$ cat src/rtl/sdram_port_arbiter.sv
// Shares one SDRAM controller port between two cache ports: latches requests,
// arbitrates, replays the winner's request downstream and steers the burst back.
module sdram_port_arbiter #(
  parameter bit          FIXED_PRIO = 1'b0,
  parameter int unsigned AW         = 32,
  parameter int unsigned DW         = 16
) (
  input  logic          clk,
  input  logic          rst,
  input  logic          p0_req,
  input  logic          p0_wren,
  input  logic [AW-1:0] p0_address,
  input  logic [DW-1:0] p0_wdata,
  output logic [DW-1:0] p0_rdata,
  output logic [1:0]    p0_offset,
  output logic          p0_ready,
  input  logic          p1_req,
  input  logic          p1_wren,
  input  logic [AW-1:0] p1_address,
  input  logic [DW-1:0] p1_wdata,
  output logic [DW-1:0] p1_rdata,
  output logic [1:0]    p1_offset,
  output logic          p1_ready,
  output logic          sd_req,
  output logic          sd_wren,
  output logic [AW-1:0] sd_address,
  output logic [DW-1:0] sd_wdata,
  input  logic [DW-1:0] sd_rdata,
  input  logic [1:0]    sd_offset,
  input  logic          sd_ready,
  output logic          grant,
  output logic          busy
);

  typedef enum logic [1:0] {IDLE, ISSUE, WAIT, XFER} state_e;

  state_e        state_q;
  logic          pend0_q, pend1_q;
  logic          hold_wren0_q, hold_wren1_q;
  logic [AW-1:0] hold_addr0_q, hold_addr1_q;
  logic          rr_q, grant_q, busy_q;
  logic          sd_req_q, sd_wren_q;
  logic [AW-1:0] sd_address_q;

  logic active_c, burst_c, done_c, cap0_c, cap1_c, win_d;

  assign active_c = (state_q != IDLE);
  assign burst_c  = (state_q == WAIT) || (state_q == XFER);
  assign done_c   = (state_q == XFER) && !sd_ready;
  // The active grantee cannot re-arm, so a level request held until done is one transaction.
  assign cap0_c   = p0_req && !pend0_q && !(active_c && !grant_q);
  assign cap1_c   = p1_req && !pend1_q && !(active_c && grant_q);

  // Winner selection from the pending flags as they stand in IDLE.
  always_comb begin
    win_d = rr_q;
    if (pend0_q && !pend1_q) begin
      win_d = 1'b0;
    end else if (!pend0_q && pend1_q) begin
      win_d = 1'b1;
    end else if (FIXED_PRIO) begin
      win_d = 1'b0;
    end
  end

  // Request capture and per-port hold registers.
  always_ff @(posedge clk) begin
    if (rst) begin
      pend0_q      <= 1'b0;
      pend1_q      <= 1'b0;
      hold_wren0_q <= 1'b0;
      hold_wren1_q <= 1'b0;
      hold_addr0_q <= '0;
      hold_addr1_q <= '0;
    end else begin
      if (cap0_c) begin
        pend0_q      <= 1'b1;
        hold_wren0_q <= p0_wren;
        hold_addr0_q <= p0_address;
      end else if (done_c && !grant_q) begin
        pend0_q <= 1'b0;
      end
      if (cap1_c) begin
        pend1_q      <= 1'b1;
        hold_wren1_q <= p1_wren;
        hold_addr1_q <= p1_address;
      end else if (done_c && grant_q) begin
        pend1_q <= 1'b0;
      end
    end
  end

  // Arbitration FSM with registered downstream request, grant and busy.
  always_ff @(posedge clk) begin
    if (rst) begin
      state_q      <= IDLE;
      rr_q         <= 1'b0;
      grant_q      <= 1'b0;
      busy_q       <= 1'b0;
      sd_req_q     <= 1'b0;
      sd_wren_q    <= 1'b0;
      sd_address_q <= '0;
    end else begin
      sd_req_q <= 1'b0;
      case (state_q)
        IDLE: begin
          if (pend0_q || pend1_q) begin
            grant_q      <= win_d;
            sd_req_q     <= 1'b1;
            sd_wren_q    <= win_d ? hold_wren1_q : hold_wren0_q;
            sd_address_q <= win_d ? hold_addr1_q : hold_addr0_q;
            busy_q       <= 1'b1;
            state_q      <= ISSUE;
          end
        end
        ISSUE: state_q <= WAIT;
        WAIT: begin
          if (sd_ready) begin
            state_q <= XFER;
          end
        end
        XFER: begin
          if (!sd_ready) begin
            rr_q    <= ~grant_q;
            busy_q  <= 1'b0;
            state_q <= IDLE;
          end
        end
        default: begin
          busy_q  <= 1'b0;
          state_q <= IDLE;
        end
      endcase
    end
  end

  // Burst steering is combinational so ready falls in the same cycle as sd_ready.
  assign p0_ready   = burst_c && !grant_q && sd_ready;
  assign p1_ready   = burst_c && grant_q && sd_ready;
  assign p0_rdata   = sd_rdata;
  assign p1_rdata   = sd_rdata;
  assign p0_offset  = sd_offset;
  assign p1_offset  = sd_offset;
  assign sd_wdata   = grant_q ? p1_wdata : p0_wdata;

  assign sd_req     = sd_req_q;
  assign sd_wren    = sd_wren_q;
  assign sd_address = sd_address_q;
  assign grant      = grant_q;
  assign busy       = busy_q;

endmodule
$ cat config.mk
export PLATFORM = ihp-sg13g2
export DESIGN_NAME = sdram_port_arbiter
export DESIGN_NICKNAME = d
export VERILOG_FILES = /design/src/rtl/sdram_port_arbiter.sv
export SDC_FILE = /design/constraint.sdc
export NUM_CORES = 1
export LEC_CHECK = 0
export ABC_AREA = 1
export BUFFER_PORTS_ARGS = -buffer_cell sg13g2_buf_2
export CELL_PAD_IN_SITES_DETAIL_PLACEMENT = 1
export CELL_PAD_IN_SITES_GLOBAL_PLACEMENT = 1
export CORE_MARGIN = 24
export CORE_UTILIZATION = 36
export DETAILED_ROUTE_END_ITERATION = 16
export GPL_ROUTABILITY_DRIVEN = 0
export PLACE_DENSITY_LB_ADDON = 0.1
export SYNTH_ARGS = -nofsm -noshare
export SYNTH_HDL_FRONTEND = slang
export SYNTH_SLANG_ARGS = --single-unit
export TNS_END_PERCENT = 50
$ cat constraint.sdc
create_clock -name clk -period 0.8 [get_ports clk]
set_input_delay 0.08 -clock clk [delete_from_list [all_inputs] [get_ports clk]]
set_output_delay 0.08 -clock clk [all_outputs]
set_load 0.02 [all_outputs]
==> qor.yml, run 1 <==
run_status:
  status: "finished, violations left"
  violations: "negative hold slack, max-fanout violations, negative setup slack"
setup_path:
  cp_max_fo: 7
  worstPathArrival_ns: 1.20
  setup.worst_path.end: "busy"
  r2r-start: "pend1_q"
  required_ns: 0.99
  timing.rr.end: "busy"
  critPathKind: "reg -> reg"
  critPathCaptureType: "flip-flop"
  regToRegSetupSlack_ns: -0.22
  start_kind: "flip-flop"
  r2r_cells: 7
  worstSetupStartpoint: "pend1_q"
synth:
  ys_types: 22
  syn_inst: 678
  synth_top_area_share_pct: 48.8
  syn_area_per_cell_um2: 15.8
  synth_seq_area_share_pct: 48.8
  synthFlopType: "dfrbpq_1"
  synth_warnings: 1
  synth_common_cells: "nor2_1 (136), dfrbpq_1 (107), nor3_1 (66)"
  ys_ff_latch: 107
  synth.most_common_cell: "nor2_1"
  yosys-top-cells-area: "dfrbpq_1 (49%), nor2_1 (9.2%), nor2b_2 (6.9%)"
  synth.largest_area_cell: "dfrbpq_1"
  synth_area_um2: 10700
detailed_routing:
  drt_iter0_markers: 212
  drcViolationCount: 0
  routedWlPerCell_um: 26.5
  num_vias: 5246
  drt_wl_total_mm: 28.3
  ant_nets: 0
  via_per_inst: 4.92
  dr.pass1.iters: 4
power:
  swShare_pct: 22.3
  power.leakage_nw: 845
  p_per_area_nw_per_um2: 1070
  total_power_w: 0.0176
  p_comb_share_pct: 24.4
  p_sw_w: 0.00392
  seqPwrFrac_pct: 48.1
  vdd_ir_drop_max_mv: 17.0
  clkPwrFrac_pct: 27.4
  internal-power_w: 0.0137
grt:
  antenna_found_initial: 0
  grt_max_degree: 17
  grt_pass1_wl_mm: 42.8
  overflow: 0
  track_usage_pct: 7.82
  grt_pass1_vias: 6048
die:
  core_region_area_um2: 29300
  ios: 211
  dieArea_um2: 48700
  die_width_um: 221
  rows: 45
  start_util_pct: 36.6
  n_tap_cell: 0
  die_height_um: 221
clock_tree:
  clockBufferDepth: 2
  clkTransAtPathRegs_ns: 0.03
  cts.sinks: 107
  cts_max_level: 4
  cts_tree: "done"
  insertion_delay_ns: 0.30
  root_buffer: "buf_8"
  cts_buffers: 17
timing:
  tightest_slew_ns: 0.251
  finalSetupViolations: 123
  drv_fanout: 1
  fin_worst_skew_ns: 0.00422
  rsz0062_at_grt: "true"
  fin_ws_ns: -0.219
  period_minus_slack_ns: 1.02
  final-hold-violation-count: 1
  relSlewSlack_pct: 90.0
  final_max_slew_viol_count: 0
  period_share_pct: 127
  whs_ns: -0.0154
  fmax_ghz: 0.981
placement:
  dp_hpwl_mm: 22.1
  place_area_um2: 13300
  port_buffers: 156
final_layout:
  n_antenna_cell: 0
  nets: 1175
  drive_above_1_share_pct: 45.6
  area_growth_pct: 53.1
  post-route-cell-area_um2: 16400
min_path:
  hp-class: "in -> reg"
  worstHoldStart: "sd_ready"
run:
  max_cap_viol_count: 0
metrics by stage:
stage	instances	utilization [%]	setup TNS (ns)	worst slack [ns]
floorplan	784	-	-1.26	-0.0429
global placement	955	45.3	-13.58	-0.178
global route	1067	56.1	-24.82	-0.280
detailed placement	955	45.3	-17.52	-0.255
finish	1067	56.1	-17.61	-0.219
CTS	1061	54.2	-20.52	-0.236
critical path, stage by stage (launching register included):
cell	delay, ns
dfrbpq_2	0.20
o21ai_1	0.23
buf_4	0.20
inv_16	0.05
buf_16	0.08
buf_4	0.07
nand2_2	0.03
o21ai_1	0.04
sequential cells by signal, indices dropped and copies added, names as in the netlist:
name	flops
state_q	2
hold_wren0_q	1
rr_q	1
pend1_q	1
sd_wren	1
grant	1
hold_wren1_q	1
sd_req	1
sd_address	32
pend0_q	1
busy	1
hold_addr1_q	32
hold_addr0_q	32
cells by family after synthesis:
group	synth area share (%)
other cells	0.0676
compound gates	3.63
mux	2.70
buf+inv	12.7
simple gates	32.1
flops	48.8
per-layer routing:
metal	up-vias	global-route usage (%)	wire, µm	share of wire [%]
Metal5	-	0	0	0
Metal4	0	0.0182	184	0.65
Metal3	37	12.0	11700	41
Metal2	2352	20.1	16400	58
Metal1	2857	-	-	-
timing repair:
action | CTS | global route
pin swaps | 15 | 16
hold buffers | 62 | 1
resized for setup | 99 | 90
setup endpoints to repair | 122 | 124
endpoints found under the hold margin | 63 | 2
setup buffers | 13 | 7
power groups by stage:
stage,Clock (W),Sequential [W],Combinational [W]
after floorplan,0,0.00862,0.00217
after global placement,0,0.00850,0.00343
after detailed placement,0,0.00852,0.00351
after CTS,0.00493,0.00846,0.00408
after global routing,0.00512,0.00853,0.00468
final,0.00483,0.00847,0.00430
area by class of cell:
cell class	count	area, µm²
inverter	43	325
clock inverter	5	27.2
fill	1930	12900
tie	107	777
sequential	107	5250
clock buffer	27	822
timing repair buffer	335	4470
multi-input combinational	443	4770
cell usage in the layout (no fill, tap or decap):
cell type and count:
buf_2 169, tiehi 107, dfrbpq_1 102, nor2_1 84
nand2_2 71, dlygate4sd3_1 63, nor2b_2 61, nor2_2 54
buf_1 52, inv_1 43, nor3_2 41, a21oi_1 36
nand3_1 33, buf_16 31, buf_8 29, nor3_1 25
buf_4 18, mux2_1 16, nor2b_1 7, nand2_1 6
o21ai_1 5, dfrbpq_2 5, inv_16 3, inv_2 2
a21oi_2 2, nand2b_2 1, nand3b_1 1
worst min path at each step:
| stage | endpoint | depth (start not counted) | slack, ns |
|---|---|---|---|
| floorplan | hold_addr1_q[5] | 2 | 0.20 |
| global placement | p0_rdata[4] | 0 | 0.16 |
| detailed placement | p0_rdata[4] | 0 | 0.16 |
| CTS | state_q[0] | 3 | -0.03 |
| global route | state_q[0] | 3 | -0.03 |
| finish | state_q[0] | 3 | -0.02 |
No activity file was read; power rests on OpenSTA's default activity.
==> inputs of run 2 (changes only) <==
--- a/config.mk
+++ b/config.mk
@@ -9,11 +9,13 @@
 export BUFFER_PORTS_ARGS = -buffer_cell sg13g2_buf_2
 export CELL_PAD_IN_SITES_DETAIL_PLACEMENT = 1
 export CELL_PAD_IN_SITES_GLOBAL_PLACEMENT = 1
+export CORE_ASPECT_RATIO = 1.5
 export CORE_MARGIN = 24
 export CORE_UTILIZATION = 36
 export DETAILED_ROUTE_END_ITERATION = 16
 export GPL_ROUTABILITY_DRIVEN = 0
 export PLACE_DENSITY_LB_ADDON = 0.1
+export REMOVE_ABC_BUFFERS = 1
 export SYNTH_ARGS = -nofsm -noshare
 export SYNTH_HDL_FRONTEND = slang
 export SYNTH_SLANG_ARGS = --single-unit
==> run 2 against run 1 <==
Effect of this change: the flow finishes with violations (max-fanout violations, negative setup slack); setup slack improved by 0.0073 ns; sequential share of layout area fell by 0.79 points; clock skew decreased by 0.00058 ns; die area increased by 0.70%; clock power fell by 4.8%; power up 0.98%; global-route usage down 0.13 points; clock-buffer cell count shrank 10; register-to-register slack gained 0.02 ns; wire length grew 1.8%; largest cell class unchanged.
==> qor.yml, run 2 (synthesis gave the netlist of run 1 again) <==
timing:
  final_max_slew_viol_count: 0  # unchanged
  finalSetupViolations: 124  # +0.81%
  fin_ws_ns: -0.212  # +0.00735 ns
  period_minus_slack_ns: 1.01  # -0.00735 ns
  fmax_ghz: 0.988  # +0.73%
  tightest_slew_ns: 0.194  # -0.0564 ns
  final-hold-violation-count: 0  # -1
  drv_fanout: 1  # unchanged
  whs_ns: 0.0178  # +0.0333 ns
  relSlewSlack_pct: 92.2  # +2.2 points
  period_share_pct: 126  # -0.92 points
  fin_worst_skew_ns: 0.00363  # -0.000585 ns
  rsz0062_at_grt: "true"
setup_path:
  critPathCaptureType: "output port"
  start_kind: "flip-flop"
  critPathKind: "reg -> out"
  required_ns: 0.72  # -0.27 ns
  worstPathArrival_ns: 0.93  # -0.27 ns
  r2r-start: "grant"
  worstSetupStartpoint: "grant"
  regToRegSetupSlack_ns: -0.20  # +0.02 ns
  cp_max_fo: 8  # +1
power:
  power.leakage_nw: 837  # -0.98%
  p_comb_share_pct: 26.5  # +2.1 points
  p_per_area_nw_per_um2: 1050  # -1.6%
  p_sw_w: 0.00394  # +0.51%
  internal-power_w: 0.0138  # +1.1%
  seqPwrFrac_pct: 47.6  # -0.5 points
  total_power_w: 0.0178  # +0.98%
  clkPwrFrac_pct: 25.9  # -1.5 points
  vdd_ir_drop_max_mv: 20.5  # +21%
  swShare_pct: 22.2  # -0.10 points
placement:
  dp.cells: 950  # -0.52%
  place_area_um2: 13300  # -0.22%
  dp_hpwl_mm: 22.0  # -0.64%
  port_buffers: 156  # unchanged
clock_tree:
  clockBufferDepth: 2  # unchanged
  cts_buffers: 17  # unchanged
  cts.sinks: 107  # unchanged
  root_buffer: "buf_8"
  clkTransAtPathRegs_ns: 0.03  # about the same
  cts_max_level: 4  # unchanged
  cts_tree: "done"
  insertion_delay_ns: 0.30  # about the same
final_layout:
  nets: 1174  # -0.085%
  final_cell_mix: "buf_2 (173), tiehi (107), dfrbpq_1 (101)"
  final_common_cell: "buf_2"
  drive_above_1_share_pct: 48.2  # +2.6 points
  area_growth_pct: 57.0
  regArea_um2: 5250  # about the same
  fin_util_pct: 57.7  # +1.6 points
  n_antenna_cell: 0  # unchanged
  multiInputGateArea_um2: 4760  # about the same
  post-route-cell-area_um2: 16900  # +2.6%
  n_fill_cell: 1855  # -3.9%
  fin_cells: 1056  # -1.0%
detailed_routing:
  routedWlPerCell_um: 27.3  # +2.9%
  via_per_inst: 4.92  # about the same
  wl_metal3_mm: 12.4  # +5.9%
  drt_iter0_markers: 201  # -5.2%
  drt_wl_total_mm: 28.8  # +1.8%
  ant_nets: 0  # unchanged
  wl_metal4_um: 139  # -24%
  wl_metal2_mm: 16.2  # -1.0%
  num_vias: 5197  # -0.93%
  maxUsedRoutingLayer: "Metal5"
  drcViolationCount: 0  # unchanged
  dr.pass1.iters: 4  # unchanged
die:
  die_height_um: 260  # +18%
  rows: 55  # +22%
  start_util_pct: 36.7  # +0.091 points
  ios: 211  # unchanged
  die_width_um: 189  # -14%
  core_region_area_um2: 29200  # -0.25%
  n_tap_cell: 0  # unchanged
  dieArea_um2: 49100  # +0.70%
grt:
  antenna_found_initial: 0  # unchanged
  track_usage_pct: 7.69  # -0.13 points
  grt_max_degree: 17  # unchanged
  grt_pass1_vias: 5900  # -2.4%
  grt_pass1_wl_mm: 42.7  # -0.30%
  overflow: 0  # unchanged
run_status:
  violations: "max-fanout violations, negative setup slack"
  status: "finished, violations left"
min_path:
  worstHoldStart: "p1_address[24]"
  hp-class: "in -> reg"
run:
  max_cap_viol_count: 0  # unchanged
## run 2: cell types whose count changed in the layout (fill, tap and decap cells not counted), moves of 2 or more
cell / before / now
buf_4: 18 / 9
buf_2: 169 / 173
nor3_2: 41 / 37
buf_16: 31 / 39
buf_8: 29 / 44
buf_1: 52 / 22
nor3_1: 25 / 29
a21oi_1: 36 / 31
a21oi_2: 2 / 7
inv_2: 2 / 4
inv_1: 43 / 41
## run 2: through the flow
stage               setup TNS [ns]  setup WS, ns
finish                      -18.53        -0.212
global route                -25.07        -0.273
CTS                         -14.68        -0.234
detailed placement          -15.25        -0.208
global placement            -12.78        -0.153
floorplan                   -68.29        -0.905
## run 2: power by group through the flow
stage / clock network (W) / registers [W] / logic, W
after global placement: 0 / 0.00849 / 0.00342
after CTS: 0.00472 / 0.00846 / 0.00443
after detailed placement: 0 / 0.00851 / 0.00349
final: 0.00460 / 0.00846 / 0.00470
after global routing: 0.00490 / 0.00852 / 0.00507
after floorplan: 0 / 0.00862 / 0.00160
## run 2: final timing paths
kind / end / cells after the start
max: sd_wdata[11] / 4
min: hold_addr1_q[24] / 3
max reg2reg: hold_addr1_q[10] / 9
min reg2reg: hold_addr1_q[23] / 2
## run 2: layout make-up
type	count	share of cell area (%)
clock buffer	17	4.44
multi-input combinational	443	28.3
inverter	43	1.95
clock inverter	5	0.161
tie	107	4.61
timing repair buffer	334	29.4
sequential	107	31.2
## run 2: worst max-delay path, cell delays in order, from the launching register on
cell and delay, ns:
dfrbpq_2 0.19, buf_8 0.09, buf_16 0.08, mux2_1 0.16
buf_2 0.11
## run 2: layer usage
metal   global-route usage, %  vias to the layer above
Metal5                 0.0284                        -
Metal4                      0                        5
Metal3                   12.2                       26
Metal2                   19.2                     2334
Metal1                      -                     2832
## run 2: timing repair
item,CTS,global route
setup buffers,10,11
hold buffers,62,2
gates resized for setup,151,80
gates cloned,0,0
setup endpoints to repair,124,126
hold endpoints to repair,62,2
pin swaps,18,10
==> inputs of run 3 (changes only) <==
--- a/config.mk
+++ b/config.mk
@@ -7,7 +7,7 @@
 export LEC_CHECK = 0
 export ABC_AREA = 1
 export BUFFER_PORTS_ARGS = -buffer_cell sg13g2_buf_2
-export CELL_PAD_IN_SITES_DETAIL_PLACEMENT = 1
+export CELL_PAD_IN_SITES_DETAIL_PLACEMENT = 0
 export CELL_PAD_IN_SITES_GLOBAL_PLACEMENT = 1
 export CORE_ASPECT_RATIO = 1.5
 export CORE_MARGIN = 24
==> run 3 against run 2 <==
Effect of this change: the run still ends with max-fanout violations, negative setup slack unresolved; cell count down 0.66%; critical endpoint is now sd_wdata[7]; die area unchanged; largest power group unchanged; highest routed layer unchanged; power fell by 1.1%; utilization decreased by 0.87 points.
==> qor.yml, run 3 (synthesis gave the netlist of run 1 again) <==
detailed_routing:
  drcViolationCount: 0  # unchanged
  routedWlPerCell_um: 25.3  # -7.2%
  dr.pass1.iters: 4  # unchanged
  via_per_inst: 4.86  # -1.2%
  wl_metal2_mm: 14.3  # -12%
  num_vias: 5101  # -1.8%
  drt_iter0_markers: 221  # +10%
  wl_metal4_um: 142  # +2.2%
  maxUsedRoutingLayer: "Metal5"
  wl_metal3_mm: 12.1  # -2.9%
  ant_nets: 0  # unchanged
  drt_wl_total_mm: 26.5  # -7.8%
placement:
  place_area_um2: 13300  # unchanged
  port_buffers: 156  # unchanged
  pre_cts_slack_ns: -0.184  # +0.0236 ns
  dp_hpwl_mm: 20.5  # -6.8%
final_layout:
  drive_above_1_share_pct: 45.9  # -2.3 points
  final_common_cell: "buf_2"
  nets: 1167  # -0.60%
  post-route-cell-area_um2: 16600  # -1.5%
  area_growth_pct: 54.7
  fin_util_pct: 56.8  # -0.87 points
  final_cell_mix: "buf_2 (170), tiehi (107), dfrbpq_1 (101)"
  n_antenna_cell: 0  # unchanged
timing:
  fmax_ghz: 0.988  # about the same
  drv_fanout: 1  # unchanged
  relSlewSlack_pct: 93.1  # +0.81 points
  final-hold-violation-count: 0  # unchanged
  finalSetupTns_ns: -14.71  # +3.82 ns
  final_max_slew_viol_count: 0  # unchanged
  rsz0062_at_grt: "true"
  finalSetupViolations: 124  # unchanged
  fin_worst_skew_ns: 0.00350  # -0.000130 ns
  tightest_slew_ns: 0.174  # -0.0202 ns
  period_share_pct: 127  # about the same
  period_minus_slack_ns: 1.01  # +0.000482 ns
  fin_ws_ns: -0.212  # -0.000482 ns
grt:
  track_usage_pct: 7.22  # -0.47 points
  grt_pass1_wl_mm: 40.0  # -6.3%
  overflow: 0  # unchanged
  grt_max_degree: 17  # unchanged
  antenna_found_initial: 0  # unchanged
  grt_pass1_vias: 5556  # -5.8%
clock_tree:
  cts_buffers: 17  # unchanged
  root_buffer: "buf_8"
  insertion_delay_ns: 0.30  # about the same
  cts_tree: "done"
  cts_max_level: 4  # unchanged
  cts.sinks: 107  # unchanged
  clkTransAtPathRegs_ns: 0.03  # about the same
  clockBufferDepth: 2  # unchanged
die:
  ios: 211  # unchanged
  die_height_um: 260  # unchanged
  n_tap_cell: 0  # unchanged
  start_util_pct: 36.7  # unchanged
  core_region_area_um2: 29200  # unchanged
  die_width_um: 189  # unchanged
  dieArea_um2: 49100  # unchanged
  rows: 55  # unchanged
power:
  total_power_w: 0.0176  # -1.1%
  p_per_area_nw_per_um2: 1060  # +0.44%
  power.leakage_nw: 935  # +12%
  vdd_ir_drop_max_mv: 29.2  # +42%
run:
  max_cap_viol_count: 0  # unchanged
setup_path:
  required_ns: 0.72  # about the same
  worstPathArrival_ns: 0.93  # about the same
  cp_max_fo: 8  # unchanged
  critPathKind: "reg -> out"
  start_kind: "flip-flop"
  critPathCaptureType: "output port"
run_status:
  violations: "max-fanout violations, negative setup slack"
  status: "finished, violations left"
min_path:
  hp-class: "in -> reg"
==> run 3: cell count changes in the layout (fill, tap and decap cells not counted), moves of 3 or more <==
cell and change:
a21oi_2 -4, nor2_2 -16, a21oi_1 +4, nor2_1 +16
buf_16 -3, nor3_2 -5, buf_2 -3, nor3_1 +5
==> run 3: critical path: stages (launching register included) <==
cell and delay, ns:
dfrbpq_2 0.19, buf_8 0.08, buf_8 0.08, mux2_1 0.17, buf_2 0.11
==> run 3: layout make-up <==
class                   count  area, µm²
fillers                  1617      12600
flip-flops and latches    107       5250
repair buffers            327       4820
multi-input cells         443       4660
tie cells                 107        777
clock buffers              17        749
inverters                  43        327
clock inverters             5       27.2
==> run 3: metrics by stage <==
stage,cells,hold slack [ns]
floorplan,700,0.133
global placement,950,0.161
detailed placement,950,0.161
CTS,1048,0.00255
global route,1049,0.00829
finish,1049,0.0146
==> run 3: worst paths after layout <==
path / cells past startpoint / slack (ns) / to / startpoint
max: 4 / -0.21 / sd_wdata[7] / grant
min: 3 / 0.01 / hold_addr0_q[5] / p0_address[5]
max reg2reg: 9 / -0.16 / hold_addr1_q[20] / grant
min reg2reg: 2 / 0.30 / busy / busy
==> run 3: where the power goes <==
part           total, W  internal (W)  switching [W]
Combinational   0.00455       0.00256        0.00199
Clock           0.00458       0.00301        0.00156
Sequential      0.00845       0.00818       0.000262
Total            0.0176        0.0138        0.00381
==> run 3: layer usage <==
layer   GRT usage [%]  vias to the layer above
Metal4              0                        5
Metal5         0.0284                        -
Metal3           12.0                       36
Metal1              -                     2820
Metal2           17.4                     2240
==> run 3: what timing repair did <==
action,CTS,global route
setup endpoints to repair,124,126
pin swaps,24,6
hold endpoints to repair,63,0
setup buffers,13,1
hold buffers,63,0
gates resized for setup,156,43
